--- config.mk ---
export PLATFORM = asap7
export DESIGN_NAME = accumulator_sequencer_flat
export DESIGN_NICKNAME = d
export VERILOG_FILES = /design/src/rtl/accumulator_sequencer_if.sv /design/src/rtl/accumulator_sequencer.sv /design/src/flat_wrapper.sv
export SDC_FILE = /design/constraint.sdc
export NUM_CORES = 1
export LEC_CHECK = 0
export ABC_AREA = 1
export BUFFER_PORTS_ARGS = -buffer_cell BUFx3_ASAP7_75t_R
export CORE_MARGIN = 1.5
export CORE_UTILIZATION = 46
export CORNER = TC
export CTS_CLUSTER_SIZE = 20
export DETAILED_ROUTE_END_ITERATION = 12
export PLACE_DENSITY_LB_ADDON = 0.2
export SYNTH_ARGS = -nofsm -noshare
export SYNTH_HDL_FRONTEND = slang
export SYNTH_SLANG_ARGS = --single-unit
--- constraint.sdc ---
# times in ps, capacitances in fF
create_clock -name clk -period 215 [get_ports clk]
set_input_delay 10.75 -clock clk [delete_from_list [all_inputs] [get_ports clk]]
set_output_delay 10.75 -clock clk [all_outputs]
set_load 10 [all_outputs]
--- src/rtl/accumulator_sequencer_if.sv ---
// accumulator_sequencer_if: command handshake from decode plus the
// accumulator drive/echo bus. The slave modport is the sequencer's view;
// the master modport is the decode/accumulator environment's view.
interface accumulator_sequencer_if #(
  parameter int unsigned CTR_W = 12
);
  logic             cmd_valid;
  logic             cmd_ready;
  logic             cmd_op;
  logic [7:0]       cmd_value;
  logic [1:0]       cmd_nargs;
  logic [CTR_W-1:0] accumulator_ctr;
  logic             putEn;
  logic             opEn;
  logic [7:0]       value;
  logic [CTR_W-1:0] control_ctr;

  modport master (
    output cmd_valid,
    output cmd_op,
    output cmd_value,
    output cmd_nargs,
    output accumulator_ctr,
    input  cmd_ready,
    input  putEn,
    input  opEn,
    input  value,
    input  control_ctr
  );

  modport slave (
    input  cmd_valid,
    input  cmd_op,
    input  cmd_value,
    input  cmd_nargs,
    input  accumulator_ctr,
    output cmd_ready,
    output putEn,
    output opEn,
    output value,
    output control_ctr
  );
endinterface

--- src/rtl/accumulator_sequencer.sv ---
// accumulator_sequencer: sequences put/op commands into the three-slot
// operand accumulator, tags every issued command and tracks slot occupancy.
// Optional feature macro: ACC_SEQ_ECHO_CHECK_EN -- when defined, each issued
// command waits for the accumulator_ctr echo (with timeout) before the next
// command is accepted; when undefined, ISSUE returns straight to IDLE.
module accumulator_sequencer #(
  parameter int unsigned CTR_W        = 12,
  parameter int unsigned ECHO_TIMEOUT = 15
) (
  input  logic                   clk,
  input  logic                   reset,
  accumulator_sequencer_if.slave bus,
  input  logic                   err_clr,
  output logic [1:0]             fill_count,
  output logic                   op_fire,
  output logic                   busy,
  output logic                   err_overflow,
  output logic                   err_underflow,
  output logic                   err_timeout
);

  typedef enum logic [1:0] {
    S_IDLE  = 2'd0,
    S_ISSUE = 2'd1,
    S_WAIT  = 2'd2
  } state_t;

  state_t state;

  logic accept;
  logic ovf_hit;
  logic unf_hit;
  logic issue_go;

  // Command acceptance and legality check against current occupancy
  always_comb begin
    accept   = (state == S_IDLE) && bus.cmd_valid;
    ovf_hit  = accept && !bus.cmd_op && (fill_count == 2'd3);
    unf_hit  = accept && bus.cmd_op && (bus.cmd_nargs > fill_count);
    issue_go = accept && !ovf_hit && !unf_hit;
  end

`ifdef ACC_SEQ_ECHO_CHECK_EN
  localparam int unsigned WCNT_W = $clog2(ECHO_TIMEOUT + 1);

  logic [WCNT_W-1:0] wait_cnt;
  logic              echo_hit;
  logic              tmo_hit;

  // Echo match and timeout detection while waiting
  always_comb begin
    echo_hit = (state == S_WAIT) && (bus.accumulator_ctr == bus.control_ctr);
    tmo_hit  = (state == S_WAIT) && !echo_hit &&
               (wait_cnt == WCNT_W'(ECHO_TIMEOUT - 1));
  end

  // Wait counter (zero outside WAIT, so it is clear on entry) and sticky timeout flag
  always_ff @(posedge clk) begin
    if (reset) begin
      wait_cnt    <= '0;
      err_timeout <= 1'b0;
    end else begin
      err_timeout <= tmo_hit | (err_timeout & ~err_clr);
      if ((state == S_WAIT) && !echo_hit && !tmo_hit) begin
        wait_cnt <= wait_cnt + WCNT_W'(1);
      end else begin
        wait_cnt <= '0;
      end
    end
  end
`else
  localparam int unsigned unused_echo_timeout = ECHO_TIMEOUT;

  logic unused_echo;

  // Echo is ignored without the echo check; timeout can never occur
  assign unused_echo = ^bus.accumulator_ctr;
  assign err_timeout = 1'b0;
`endif

  // Sequencer FSM with registered strobes, tag, occupancy and error flags
  always_ff @(posedge clk) begin
    if (reset) begin
      state           <= S_IDLE;
      bus.cmd_ready   <= 1'b1;
      busy            <= 1'b0;
      bus.putEn       <= 1'b0;
      bus.opEn        <= 1'b0;
      op_fire         <= 1'b0;
      bus.value       <= 8'd0;
      bus.control_ctr <= '0;
      fill_count      <= 2'd0;
      err_overflow    <= 1'b0;
      err_underflow   <= 1'b0;
    end else begin
      // set wins over a simultaneous clear
      err_overflow  <= ovf_hit | (err_overflow & ~err_clr);
      err_underflow <= unf_hit | (err_underflow & ~err_clr);
      op_fire       <= 1'b0;

      unique case (state)
        S_IDLE: begin
          if (issue_go) begin
            state           <= S_ISSUE;
            bus.cmd_ready   <= 1'b0;
            busy            <= 1'b1;
            bus.putEn       <= ~bus.cmd_op;
            bus.opEn        <= bus.cmd_op;
            op_fire         <= bus.cmd_op;
            bus.control_ctr <= bus.control_ctr + CTR_W'(1);
            if (bus.cmd_op) begin
              fill_count <= 2'd0;
            end else begin
              bus.value  <= bus.cmd_value;
              fill_count <= fill_count + 2'd1;
            end
          end
        end

        S_ISSUE: begin
`ifdef ACC_SEQ_ECHO_CHECK_EN
          state <= S_WAIT;
`else
          state         <= S_IDLE;
          bus.cmd_ready <= 1'b1;
          busy          <= 1'b0;
          bus.putEn     <= 1'b0;
          bus.opEn      <= 1'b0;
`endif
        end

`ifdef ACC_SEQ_ECHO_CHECK_EN
        S_WAIT: begin
          if (echo_hit || tmo_hit) begin
            state         <= S_IDLE;
            bus.cmd_ready <= 1'b1;
            busy          <= 1'b0;
            bus.putEn     <= 1'b0;
            bus.opEn      <= 1'b0;
          end
        end
`endif

        default: begin
          state         <= S_IDLE;
          bus.cmd_ready <= 1'b1;
          busy          <= 1'b0;
          bus.putEn     <= 1'b0;
          bus.opEn      <= 1'b0;
        end
      endcase
    end
  end

endmodule

--- src/flat_wrapper.sv ---
// flat-port wrapper written by rule: the top's interface ports become plain ports
module accumulator_sequencer_flat 
#(
  parameter int unsigned CTR_W        = 12,
  parameter int unsigned ECHO_TIMEOUT = 15
)
  (clk, reset, err_clr, fill_count, op_fire, busy, err_overflow, err_underflow, err_timeout, bus_cmd_valid, bus_cmd_op, bus_cmd_value, bus_cmd_nargs, bus_accumulator_ctr, bus_cmd_ready, bus_putEn, bus_opEn, bus_value, bus_control_ctr);
  accumulator_sequencer_if #(.CTR_W(CTR_W)) bus_i ();
  input  logic clk;
  input  logic reset;
  input  logic err_clr;
  output logic [1:0] fill_count;
  output logic op_fire;
  output logic busy;
  output logic err_overflow;
  output logic err_underflow;
  output logic err_timeout;
  input wire logic [$bits(bus_i.cmd_valid)-1:0] bus_cmd_valid;
  input wire logic [$bits(bus_i.cmd_op)-1:0] bus_cmd_op;
  input wire logic [$bits(bus_i.cmd_value)-1:0] bus_cmd_value;
  input wire logic [$bits(bus_i.cmd_nargs)-1:0] bus_cmd_nargs;
  input wire logic [$bits(bus_i.accumulator_ctr)-1:0] bus_accumulator_ctr;
  output wire logic [$bits(bus_i.cmd_ready)-1:0] bus_cmd_ready;
  output wire logic [$bits(bus_i.putEn)-1:0] bus_putEn;
  output wire logic [$bits(bus_i.opEn)-1:0] bus_opEn;
  output wire logic [$bits(bus_i.value)-1:0] bus_value;
  output wire logic [$bits(bus_i.control_ctr)-1:0] bus_control_ctr;
  assign bus_i.cmd_valid = bus_cmd_valid;
  assign bus_i.cmd_op = bus_cmd_op;
  assign bus_i.cmd_value = bus_cmd_value;
  assign bus_i.cmd_nargs = bus_cmd_nargs;
  assign bus_i.accumulator_ctr = bus_accumulator_ctr;
  assign bus_cmd_ready = bus_i.cmd_ready;
  assign bus_putEn = bus_i.putEn;
  assign bus_opEn = bus_i.opEn;
  assign bus_value = bus_i.value;
  assign bus_control_ctr = bus_i.control_ctr;
  accumulator_sequencer #(.CTR_W(CTR_W), .ECHO_TIMEOUT(ECHO_TIMEOUT)) u_core (.clk(clk), .reset(reset), .bus(bus_i), .err_clr(err_clr), .fill_count(fill_count), .op_fire(op_fire), .busy(busy), .err_overflow(err_overflow), .err_underflow(err_underflow), .err_timeout(err_timeout));
endmodule
# ---- Word-level counts from Yosys, hierarchy flattened
# Index checks and enable logic that the tools add are counted.
# Widths: inputs -> output; s select.
dict set report classes {
  bitwise_logic 8
  add_sub_neg 2
  reduce_logical 15
  mux 1
  n_eq_ne 1
  n_lt_le_gt_ge 1
}
# cell n
set op_table {}
lappend op_table {{$add 12x1->12 const B} 1}
lappend op_table {{$logic_and 1x1->1} 7}
lappend op_table {{$not 1->1} 4}
lappend op_table {{$logic_not 1->1} 3}
lappend op_table {{$reduce_and 3->1} 1}
lappend op_table {{$reduce_or 3->1} 1}
lappend op_table {{$add 2x1->2 const B} 1}
lappend op_table {{$and 1x1->1} 2}
lappend op_table {{$eq 2x2->1 const B} 1}
lappend op_table {{$gt 2x2->1} 1}
lappend op_table {{$logic_not 2->1} 1}
lappend op_table {{$mux 2} 1}
lappend op_table {{$or 1x1->1} 2}
lappend op_table {{$reduce_and 2->1} 1}
lappend op_table {{$reduce_or 2->1} 1}
dict set report word_totals {
  output_inout_bits 30
  elab_cells 38
  in_bits 27
  ff_bits 29
}

# ---- Logic depth before layout (Yosys ltp)
# Gate-level depths: netlist of run 1.
dict set report depth {
  ltp_word 9
  depth_mapped 7
  ltp_nobuf 7
}

# ---- Least setup slack after synthesis of run 1
# Ideal clock, no wire load.
dict set report synth_path {
  kind {reg2reg}
  start {reg u_core.bus.control_ctr[3] (netlist name)}
  end {reg u_core.bus.control_ctr[6] (netlist name)}
  arrival_time_ps 220.2
  n_path_buf 0
  period_less_slack_ps 238.2
  required_ps 197.0
  setup_slack_ps -23.2
  stages_incl_launch_ff 7
  path_cell_list {DFFHQNx1 > NOR2x1 > NAND2x1 > NOR2x2 > XOR2x2 > AND2x2 > OA21x2}
}
dict set report synth_between {
  elab_chain_len 1
}
# item line_no
set synth_lines {}
lappend synth_lines {{$add 12x1->12} accumulator_sequencer.sv:110} ;# bus.control_ctr <= bus.control_ctr + CTR_W'(1);
# No other way between the ends.
# A chain may end at the register's enable or synchronous reset.

# ---- Worst setup path in the final report of run 1
dict set report layout_path {
  start {reg u_core.fill_count[1]}
  end {reg u_core.bus.control_ctr[10] (netlist name)}
}
dict set report layout_between {
  elab_chain_len 6
}
# item line_no
set layout_lines {}
lappend layout_lines {{from (decl)} accumulator_sequencer.sv:14} ;# output logic [1:0] fill_count,
lappend layout_lines {{from (signal assigned)} accumulator_sequencer.sv:115} ;# fill_count <= fill_count + 2'd1;
lappend layout_lines {{$eq 2x2->1} accumulator_sequencer.sv:38} ;# ovf_hit = accept && !bus.cmd_op && (fill_count == 2'd3);
lappend layout_lines {{$logic_and 1x1->1} accumulator_sequencer.sv:38}
lappend layout_lines {{$logic_not 1->1} accumulator_sequencer.sv:40} ;# issue_go = accept && !ovf_hit && !unf_hit;
lappend layout_lines {{$logic_and 1x1->1} accumulator_sequencer.sv:40}
lappend layout_lines {{$logic_and 1x1->1 (*)} accumulator_sequencer.sv:40}
lappend layout_lines {{$reduce_and 2->1 (no source line) (*)} -}
# Every way passes the cells marked *; elsewhere a longest branch is shown, timed or not.

==> results of run 1 <==
cells by family (layout without fill, tap and decap cells):
kind of cell / count (synthesis) / after routing
AO/OA/AOI/OAI: 43 / 43
XOR/XNOR: 5 / 5
adder cells (fa/ha/maj): 1 / 1
buffers and inverters: 43 / 138
flip-flops: 29 / 29
other: 1 / 1
AND/OR/NAND/NOR: 51 / 52
cell type report:
| class | count | area, µm² | area share |
|---|---|---|---|
| multi-input cells | 101 | 11.43 | 0.3562 |
| clock buffers | 8 | 0.8456 | 0.02635 |
| well taps | 50 | 1.458 | 0.04543 |
| inverters | 36 | 1.662 | 0.05179 |
| repair inverters | 1 | 0.05832 | 0.001817 |
| repair buffers | 93 | 8.136 | 0.2535 |
| tie cells | 1 | 0.04374 | 0.001363 |
| flip-flops and latches | 29 | 8.456 | 0.2635 |
worst register-to-register path: stages (launching register included):
cell	delay, ps
DFFHQNx1	63
BUFx3	25
MAJx2	30
AOI21x1	31
BUFx6f	31
NAND2x2	14
AND2x4	21
NOR2x2	10
registers in the layout, summed over array words and instances, names as in the netlist:
signal                  cells
u_core.bus.control_ctr     12
u_core.bus.value            8
u_core.fill_count           2
u_core.bus.cmd_ready        1
u_core.bus.opEn             1
u_core.bus.putEn            1
u_core.busy                 1
u_core.err_overflow         1
u_core.err_underflow        1
u_core.op_fire              1
synthesized netlist by cell type:
| cell type | n | area (µm²) |
|---|---|---|
| BUFx12f | 1 | 0.2624 |
| AO21x1 | 3 | 0.2624 |
| NOR2x1 | 8 | 0.6998 |
| AND3x1 | 6 | 0.5249 |
| AOI21x1 | 11 | 1.283 |
| DFFHQNx1 | 29 | 8.456 |
| XOR2x2 | 5 | 0.8019 |
| OAI22x1 | 1 | 0.1458 |
| OA21x2 | 22 | 2.245 |
| AND2x2 | 10 | 0.8748 |
| AND4x1 | 1 | 0.1021 |
| NOR2x2 | 6 | 0.8748 |
| TIELOx1 | 1 | 0.04374 |
| BUFx6f | 1 | 0.1458 |
| OAI21x1 | 4 | 0.4666 |
| MAJx2 | 1 | 0.1312 |
| BUFx2 | 4 | 0.2916 |
| NAND2x1 | 12 | 1.050 |
| INVx2 | 2 | 0.1166 |
| OR2x2 | 1 | 0.08748 |
| NAND2x2 | 2 | 0.2916 |
| AO22x1 | 1 | 0.1312 |
| BUFx3 | 1 | 0.08748 |
| NAND3x1 | 3 | 0.4811 |
| INVx1 | 34 | 1.487 |
| AOI211x1 | 1 | 0.1750 |
| OR3x2 | 1 | 0.1021 |
| AND2x4 | 1 | 0.1458 |
metal layers:
| layer | up-vias | GRT usage | wire length [µm] |
|---|---|---|---|
| M7 | - | 0 | 0 |
| M6 | 0 | 0 | 0 |
| M5 | 0 | 0.02468 | 21 |
| M4 | 31 | 0.02260 | 33 |
| M3 | 69 | 0.1399 | 247 |
| M2 | 892 | 0.1144 | 165 |
| M1 | 723 | - | - |
path summary, 6_finish.rpt:
check,slack [ps],depth (start not counted),to,from
min,3,4,u_core.fill_count[1]$_SDFFE_PP0P_,reset
max reg2reg,-23,7,u_core.bus.control_ctr[10]$_SDFFE_PP0P_,u_core.fill_count[1]$_SDFFE_PP0P_
max,-23,7,u_core.bus.control_ctr[10]$_SDFFE_PP0P_,u_core.fill_count[1]$_SDFFE_PP0P_
min reg2reg,57,1,u_core.bus.control_ctr[9]$_SDFFE_PP0P_,u_core.bus.control_ctr[9]$_SDFFE_PP0P_
where the power goes:
part	internal (mW)	leakage [nW]	switching, mW
Clock	0.0668	1.02	0.0554
Combinational	0.0443	25.9	0.0596
Sequential	0.167	6.44	0.00336
Total	0.278	33.4	0.118
metrics by stage:
step	hold slack, ps	cell area [µm²]	util	instances
2_1_floorplan	12.60	21.93	-	173
3_3_place_gp	30.52	28.26	0.6104	280
3_5_place_dp	30.59	28.26	0.6104	280
4_1_cts	0.8735	31.99	0.6910	318
5_1_grt	3.427	32.09	0.6932	319
6_report	2.570	32.09	0.6932	319
timing repair:
item                                    CTS  global route
pin swaps                                 9             0
hold buffers                             21             1
endpoints found under the hold margin    16             1
setup buffers                             6             0
cloned                                    3             0
resized for setup                        11             1
endpoints found under the setup margin   25            28
==> reports/metrics.yaml, run 1 <==
yosys:
  synth-compound-area-share: 0.2163
  synth_comb_area_leader: "simple AND/OR/NAND/NOR gates"
  synth_fa_ha_area_frac: 0.006028
  synth-simple-area-share: 0.2405
  syn_nets: 200
  synthXorXnorAreaFrac: 0.03684
  avgSynthCellArea_um2: 0.1258
  synth.cell_area_um2: 21.77
  yosysSeqAreaShare: 0.3885
  synthCells: 173
  ys_types: 28
  ys_ff_latch: 29
  synth_warnings: 1
cells_and_area:
  final_common_cell: "BUFx3"
  area_delta_synth_final_pct: 47.42
  drive_above_1_share: 0.5948
  fillers: 244
  antenna_cells: 0
  finalNetCount: 295
  layout_common_cells: "65 x BUFx3, 33 x INVx1, 29 x DFFHQNx1, 28 x BUFx2, 22 x OA21x2"
sta:
  tightest_slew_ps: 54.94
  fin_crit_sh: 1.106
  maxSlewViolCount: 0
  fin_crit_ps: 237.7
  grt_setup_unrepaired: "yes"
  worst_slack_ps: -22.73
  fin_setup_tns_ps: -298.4
  hold_viol: 0
  slew_headroom: 0.8283
  finClkSkew_ps: 4.853
  finalSetupViolations: 26
  clock.fmax_ghz: 4.206
outcome:
  status: "complete, but fails checks"
  violations: "negative setup slack"
pwr:
  power_density_mw_per_mm2: 12360
  ir_worst_vdd_mv: 3.195
  total_power_uw: 396.7
  leakage_nw: 33.36
global_routing:
  track_usage: 0.06266
  grt_remaining_overflow: 0
  grt_pass1_wl_um: 798
  grt_pass1_vias: 1810
  grt_max_degree: 12
setup_path:
  startpoint_type: "register"
  crit_required_ps: 252
  cpPeakStageDelay_ps: 63
  crit_type: "reg -> reg"
  critPathMaxFanout: 6
  slowest_stage: "DFFHQNx1"
  path_cells: "BUFx3 > MAJx2 > AOI21x1 > BUFx6f > NAND2x2 > AND2x4 > NOR2x2"
  crit_path_end_kind: "register"
  worstPathArrival_ps: 275
  cp_num_buf_inv: 2
  crit_family: "flip-flops"
route:
  viasPerCell: 5.376
  vias: 1715
  avgRoutedWirePerCell_um: 1.464
  ant_nets: 0
  drtIter0Drc: 1
  first_pass_iters: 2
  wirelength_um: 467
  drc: 0
placed_design:
  portBuffers: 43
  gp_congestion: 0.5004
  dpl.hpwl_um: 357.4
  pre_cts_slack_ps: -27.47
clock_network:
  clk_latency_ps: 50
  cts_buffers: 5
  cts_tree: "done"
  cts_sinks: 29
  clockRootBuffer: "BUFx2"
  htreeDepth: 2
  cts.path.max_buffers: 2
  path_clk_slew_ps: 30
worst_hold_path:
  hold_path_class: "in -> reg"
flow_run:
  drv_cap: 0
die:
  dieArea_um2: 97.59
  design.core.area_um2: 46.29
  fp-row-count: 25
  start_util: 0.4702
  die_h_um: 9.879
  fp.dieW_um: 9.879
  ios: 57
No activity file was read; power rests on OpenSTA's default activity.
==> run 2, diff against run 1 <==
==> constraint.sdc (replaced) <==
# times in ps, capacitances in fF
create_clock -name clk -period 215 [get_ports clk]
set_input_delay 21.5 -clock clk [delete_from_list [all_inputs] [get_ports clk]]
set_output_delay 21.5 -clock clk [all_outputs]
set_load 10 [all_outputs]
==> run 2 against run 1 <==
The run still ends with negative setup slack unresolved. First-iteration DRC count grew to 12 times the previous value. Routed wire length fell by 3.6%. Flip-flop and latch count unchanged. Clock skew is 1.1 ps lower. Critical path type unchanged. Largest cell class unchanged. Non-clock buffer count is 13 lower. Worst hold slack improved by 4.5 ps. Clock power decreased by 4%. Clock-buffer cell count unchanged.
==> reports/metrics.yaml, run 2 (same netlist as run 1, synthesis figures left out) <==
clock_network:
  cts_buffers: 5  # unchanged
  path_clk_slew_ps: 29  # about the same
  clockRootBuffer: "BUFx2"
  cts_tree: "done"
  clk_latency_ps: 50  # about the same
  htreeDepth: 2  # unchanged
  cts_sinks: 29  # unchanged
  cts.path.max_buffers: 2  # unchanged
pwr:
  leakage_nw: 32.26  # -3.3%
  total_power_uw: 385.4  # -2.9%
  ir_worst_vdd_mv: 2.479  # -22%
  power_density_mw_per_mm2: 12420  # +0.43%
setup_path:
  crit_family: "flip-flops"
  path_cells: "BUFx3 > MAJx2 > AOI21x1 > INVx2 > OR2x2 > AOI21x1"
  cp_num_buf_inv: 2  # unchanged
  cpPeakStageDelay_ps: 62  # about the same
  worstPathArrival_ps: 271  # -4 ps
  regToRegEndpoint: "u_core.bus.control_ctr[9]$_SDFFE_PP0P_"
  slowest_stage: "DFFHQNx1"
  critPathMaxFanout: 10  # +4
  crit_path_frequent_cell: "AOI21x1"
  r2r_slack_ps: -18  # +4 ps
  crit_required_ps: 252  # about the same
  crit_path_end_kind: "register"
  ff2ff_path_depth: 6  # -1
  crit_type: "reg -> reg"
  startpoint_type: "register"
  reg2reg_from: "u_core.fill_count[1]$_SDFFE_PP0P_"
route:
  drtIter0Drc: 12  # +11
  viasPerCell: 5.359  # -0.31%
  ant_nets: 0  # unchanged
  first_pass_iters: 4  # +2
  avgRoutedWirePerCell_um: 1.471  # +0.45%
  wirelength_um: 450  # -3.6%
  vias: 1640  # -4.4%
  drc: 0  # unchanged
worst_hold_path:
  min_to: "u_core.bus.value[3]$_SDFFE_PP0P_"
  min_path_cells: 3  # -1
  hold_start: "bus_cmd_value[3]"
  hold_path_class: "in -> reg"
cells_and_area:
  final_common_cell: "BUFx3"
  top_regs: "u_core.bus.control_ctr: 12 flops, u_core.bus.value: 8 flops, u_core.fill_count: 2 flops"
  regMostFlops: "u_core.bus.control_ctr"
  layout_common_cells: "64 x BUFx3, 33 x INVx1, 29 x DFFHQNx1, 22 x OA21x2, 16 x BUFx2"
  largest_reg_flops: 12  # unchanged
  multi_input_area_um2: 11.45  # +0.13%
  finalNetCount: 282  # -4.4%
  regArea_um2: 8.456  # unchanged
  area_delta_synth_final_pct: 42.60
  drive_above_1_share: 0.5664  # -0.02839
  fillers: 228  # -6.6%
  finalCoreUtilization: 0.6706  # -0.02268
  antenna_cells: 0  # unchanged
sta:
  maxSlewViolCount: 0  # unchanged
  hold_viol: 0  # unchanged
  tightest_slew_ps: 52.55  # -2.391 ps
  finalSetupViolations: 21  # -19%
  slew_headroom: 0.8358  # +0.007471
  fin_crit_ps: 233.4  # -4.357 ps
  fin_crit_sh: 1.085  # -0.02027
  worst_slack_ps: -18.37  # +4.357 ps
  clock.fmax_ghz: 4.285  # +1.9%
  finClkSkew_ps: 3.705  # -1.147 ps
  grt_setup_unrepaired: "yes"
die:
  design.core.area_um2: 46.29  # unchanged
  fp.dieW_um: 9.879  # unchanged
  ios: 57  # unchanged
  start_util: 0.4702  # unchanged
  dieArea_um2: 97.59  # unchanged
  fp-row-count: 25  # unchanged
  die_h_um: 9.879  # unchanged
outcome:
  status: "complete, but fails checks"
  violations: "negative setup slack"
global_routing:
  grt_remaining_overflow: 0  # unchanged
  grt_pass1_wl_um: 746  # -6.5%
  track_usage: 0.05883  # -0.003826
  grt_pass1_vias: 1668  # -7.8%
  grt_max_degree: 12  # unchanged
placed_design:
  gp_congestion: 0.4918  # -1.7%
  portBuffers: 43  # unchanged
  dpl.hpwl_um: 356.9  # -0.14%
flow_run:
  drv_cap: 0  # unchanged
-- run 2: worst min-delay path: cells and delay by family --
| kind | cells | cell delay [ps] |
|---|---|---|
| buf+inv | 2 | 31 |
| compound gates | 1 | 22 |
-- run 2: how the worst max path moves through the flow --
| stage | slack, ps | endpoint | start | cells after the start |
|---|---|---|---|---|
| 3_3_place_gp | -26 | u_core.bus.value[5]$_SDFFE_PP0P_ | u_core.fill_count[0]$_SDFFE_PP0P_ | 6 |
| 4_1_cts | -19 | u_core.bus.control_ctr[9]$_SDFFE_PP0P_ | u_core.fill_count[1]$_SDFFE_PP0P_ | 6 |
| 6_report | -18 | u_core.bus.control_ctr[9]$_SDFFE_PP0P_ | u_core.fill_count[1]$_SDFFE_PP0P_ | 6 |
| 3_5_place_dp | -35 | u_core.bus.value[4]$_SDFFE_PP0P_ | u_core.fill_count[0]$_SDFFE_PP0P_ | 6 |
| 2_1_floorplan | -18 | u_core.bus.control_ctr[4]$_SDFFE_PP0P_ | u_core.fill_count[0]$_SDFFE_PP0P_ | 7 |
| 5_1_grt | -27 | u_core.bus.control_ctr[9]$_SDFFE_PP0P_ | u_core.fill_count[1]$_SDFFE_PP0P_ | 6 |
-- run 2: cell type report --
type,instances,share of cell area
inverter,36,0.05308
multi-input combinational,101,0.3687
tap,50,0.04697
timing repair inverter,1,0.001879
clock buffer,8,0.02583
timing repair buffer,80,0.2297
sequential,29,0.2724
tie,1,0.001409
-- run 2: per-stage QoR --
step           instances  hold slack [ps]  TNS, ps  cell area (µm²)  setup WS, ps
2_1_floorplan        173            23.35   -182.2            21.93        -17.64
3_3_place_gp         282            41.25   -397.1            28.49        -25.97
3_5_place_dp         282            42.30   -521.5            28.49        -35.00
4_1_cts              305            5.492   -174.9            30.84        -19.07
5_1_grt              306            2.997   -381.6            31.04        -26.64
6_report             306            7.035   -189.2            31.04        -18.37
-- run 2: where the power goes --
part	internal [mW]	switching, mW
Clock	0.0599	0.0570
Combinational	0.0402	0.0578
Sequential	0.167	0.00330
Total	0.267	0.118
-- run 2: per-layer routing --
metal,vias up,global-route usage,wire length [µm]
M7,-,0,0
M2,842,0.1162,171
M6,0,0,0
M3,74,0.1219,226
M1,696,-,-
M5,0,0.02128,21
M4,28,0.02547,31
-- run 2: repair_timing --
item,in CTS,in global routing
pin swaps,7,0
gates cloned,2,0
setup buffers,2,1
hold endpoints to repair,14,0
gates resized for setup,6,2
setup endpoints to repair,26,28
hold buffers,11,0
==> run 3, diff against run 2 <==
--- a/config.mk
+++ b/config.mk
@@ -10,8 +10,10 @@
 export CORE_MARGIN = 1.5
 export CORE_UTILIZATION = 46
 export CORNER = TC
+export CTS_BUF_LIST = BUFx16f_ASAP7_75t_R
 export CTS_CLUSTER_SIZE = 20
 export DETAILED_ROUTE_END_ITERATION = 12
+export GPL_ROUTABILITY_DRIVEN = 0
 export PLACE_DENSITY_LB_ADDON = 0.2
 export SYNTH_ARGS = -nofsm -noshare
 export SYNTH_HDL_FRONTEND = slang
==> run 3 against run 2 <==
The flow still finishes with violations (negative setup slack). Critical path depth stayed put. Register-to-register slack hardly changed. Flip-flop and latch count stayed put. First-iteration DRC count is 58% higher. Sequential power is 2% higher. Combinational power hardly changed. Critical path type unchanged. Critical endpoint is now u_core.op_fire$_SDFF_PP0_.
==> reports/metrics.yaml, run 3 (same netlist as run 1, synthesis figures left out) <==
sta:
  worst_slack_ps: -17.63  # +0.7366 ps
  tightest_slew_ps: 55.16  # +2.612 ps
  clock.fmax_ghz: 4.299  # +0.32%
  fin_setup_tns_ps: -276.2  # -87.05 ps
  grt_setup_unrepaired: "yes"
  maxSlewViolCount: 0  # unchanged
  slew_headroom: 0.8276  # -0.008162
  whs_ps: 0.7631  # -6.272 ps
  finalSetupViolations: 27  # +29%
  fin_crit_ps: 232.6  # -0.7366 ps
  fin_crit_sh: 1.082  # -0.003426
  finClkSkew_ps: 1.786  # -1.919 ps
  hold_viol: 0  # unchanged
die:
  die_h_um: 9.879  # unchanged
  dieArea_um2: 97.59  # unchanged
  ios: 57  # unchanged
  start_util: 0.4702  # unchanged
  fp-row-count: 25  # unchanged
  design.core.area_um2: 46.29  # unchanged
  fp.dieW_um: 9.879  # unchanged
setup_path:
  worstPathArrival_ps: 258  # -13 ps
  crit_path_end_kind: "register"
  critPathMaxFanout: 7  # -3
  crit_type: "reg -> reg"
  r2r_slack_ps: -18  # about the same
  crit_required_ps: 240  # -12 ps
  regToRegEndpoint: "u_core.op_fire$_SDFF_PP0_"
  reg2reg_from: "u_core.fill_count[1]$_SDFFE_PP0P_"
  startpoint_type: "register"
  ff2ff_path_depth: 6  # unchanged
cells_and_area:
  regMostFlops: "u_core.bus.control_ctr"
  layout_common_cells: "67 x BUFx3, 33 x INVx1, 29 x DFFHQNx1, 22 x OA21x2, 11 x AOI21x1"
  finalCoreUtilization: 0.6835  # +0.01291
  area_delta_synth_final_pct: 45.34
  antenna_cells: 0  # unchanged
  drive_above_1_share: 0.5582  # -0.008173
  final_common_cell: "BUFx3"
  fillers: 226  # -0.88%
  finalNetCount: 275  # -2.5%
  largest_reg_flops: 12  # unchanged
  top_regs: "u_core.bus.control_ctr: 12 flops, u_core.bus.value: 8 flops, u_core.fill_count: 2 flops"
clock_network:
  path_clk_slew_ps: 9  # -20 ps
  clk_latency_ps: 38  # -11 ps
  cts.path.max_buffers: 2  # unchanged
  cts_tree: "done"
  clockRootBuffer: "BUFx16f"
  htreeDepth: 2  # unchanged
  cts_sinks: 29  # unchanged
  cts_buffers: 5  # unchanged
worst_hold_path:
  min_path_cells: 2  # -1
  min_to: "u_core.bus.control_ctr[11]$_SDFFE_PP0P_"
  hold_path_class: "in -> reg"
  hold_start: "reset"
route:
  first_pass_iters: 2  # -2
  drtIter0Drc: 19  # +7
  avgRoutedWirePerCell_um: 1.528  # +3.9%
  viasPerCell: 5.385  # +0.47%
  drc: 0  # unchanged
  ant_nets: 0  # unchanged
  wirelength_um: 457  # +1.6%
  vias: 1610  # -1.8%
placed_design:
  portBuffers: 43  # unchanged
  dpl.hpwl_um: 356.9  # unchanged
global_routing:
  grt_max_degree: 12  # unchanged
  grt_pass1_wl_um: 737  # -1.2%
  grt_remaining_overflow: 0  # unchanged
  grt_pass1_vias: 1626  # -2.5%
  track_usage: 0.05897  # +0.0001399
outcome:
  violations: "negative setup slack"
  status: "complete, but fails checks"
pwr:
  power_density_mw_per_mm2: 16110  # +30%
  ir_worst_vdd_mv: 4.727  # +91%
  leakage_nw: 33.79  # +4.7%
flow_run:
  drv_cap: 0  # unchanged
==> run 3: worst max-delay path by stage <==
stage / slack [ps] / from / to
2_1_floorplan: -18 / u_core.fill_count[0]$_SDFFE_PP0P_ / u_core.bus.control_ctr[4]$_SDFFE_PP0P_
3_3_place_gp: -26 / u_core.fill_count[0]$_SDFFE_PP0P_ / u_core.bus.value[5]$_SDFFE_PP0P_
3_5_place_dp: -35 / u_core.fill_count[0]$_SDFFE_PP0P_ / u_core.bus.value[4]$_SDFFE_PP0P_
4_1_cts: -15 / u_core.fill_count[1]$_SDFFE_PP0P_ / u_core.bus.control_ctr[9]$_SDFFE_PP0P_
5_1_grt: -24 / u_core.fill_count[1]$_SDFFE_PP0P_ / u_core.op_fire$_SDFF_PP0_
6_report: -18 / u_core.fill_count[1]$_SDFFE_PP0P_ / u_core.op_fire$_SDFF_PP0_
==> run 3: layer usage <==
layer / vias to the layer above / global-route usage / wire, µm
M7: - / 0 / 0
M6: 0 / 0 / 0
M5: 0 / 0.02511 / 23
M4: 33 / 0.02712 / 27
M3: 64 / 0.1207 / 228
M2: 831 / 0.1136 / 177
M1: 682 / - / -
==> run 3: power breakdown <==
group          leakage (nW)  total [mW]  internal (mW)  switching [mW]
sequential             6.44       0.174          0.171         0.00329
clock                  2.71       0.237          0.164          0.0739
combinational          24.6      0.0981         0.0399          0.0582
==> run 3: critical path, cell delays in order (launching register included) <==
cell and delay (ps):
DFFHQNx1 56, BUFx3 25, MAJx2 30, AOI21x1 31, BUFx6f 32, BUFx6f 20, AND3x1 24
==> run 3: area by class of cell <==
| class | instances | area, µm² | area share |
|---|---|---|---|
| Clock inverter | 3 | 0.1750 | 0.005530 |
| Multi-Input combinational cell | 101 | 11.50 | 0.3636 |
| Sequential cell | 29 | 8.456 | 0.2673 |
| Tie cell | 1 | 0.04374 | 0.001382 |
| Clock buffer | 5 | 1.604 | 0.05069 |
| Timing Repair Buffer | 73 | 6.663 | 0.2106 |
| Tap cell | 50 | 1.458 | 0.04608 |
| Inverter | 36 | 1.662 | 0.05253 |
| Timing Repair inverter | 1 | 0.07290 | 0.002304 |
==> run 3: metrics by stage <==
step	area (µm²)	setup WS [ps]	cells	power, mW
finish	31.64	-17.63	299	0.5096
detailed placement	28.49	-35.00	282	0.2667
floorplan	21.93	-17.64	173	0.2421
global route	31.64	-24.01	299	0.5205
global placement	28.49	-25.97	282	0.2659
CTS	30.97	-15.17	294	0.5068
==> run 3: repair_timing <==
action | CTS | global route
setup buffers | 2 | 4
endpoints found under the hold margin | 0 | 0
endpoints found under the setup margin | 25 | 25
gates cloned | 2 | 1
pin swaps | 9 | 3
hold buffers | 0 | 0
resized for setup | 6 | 5
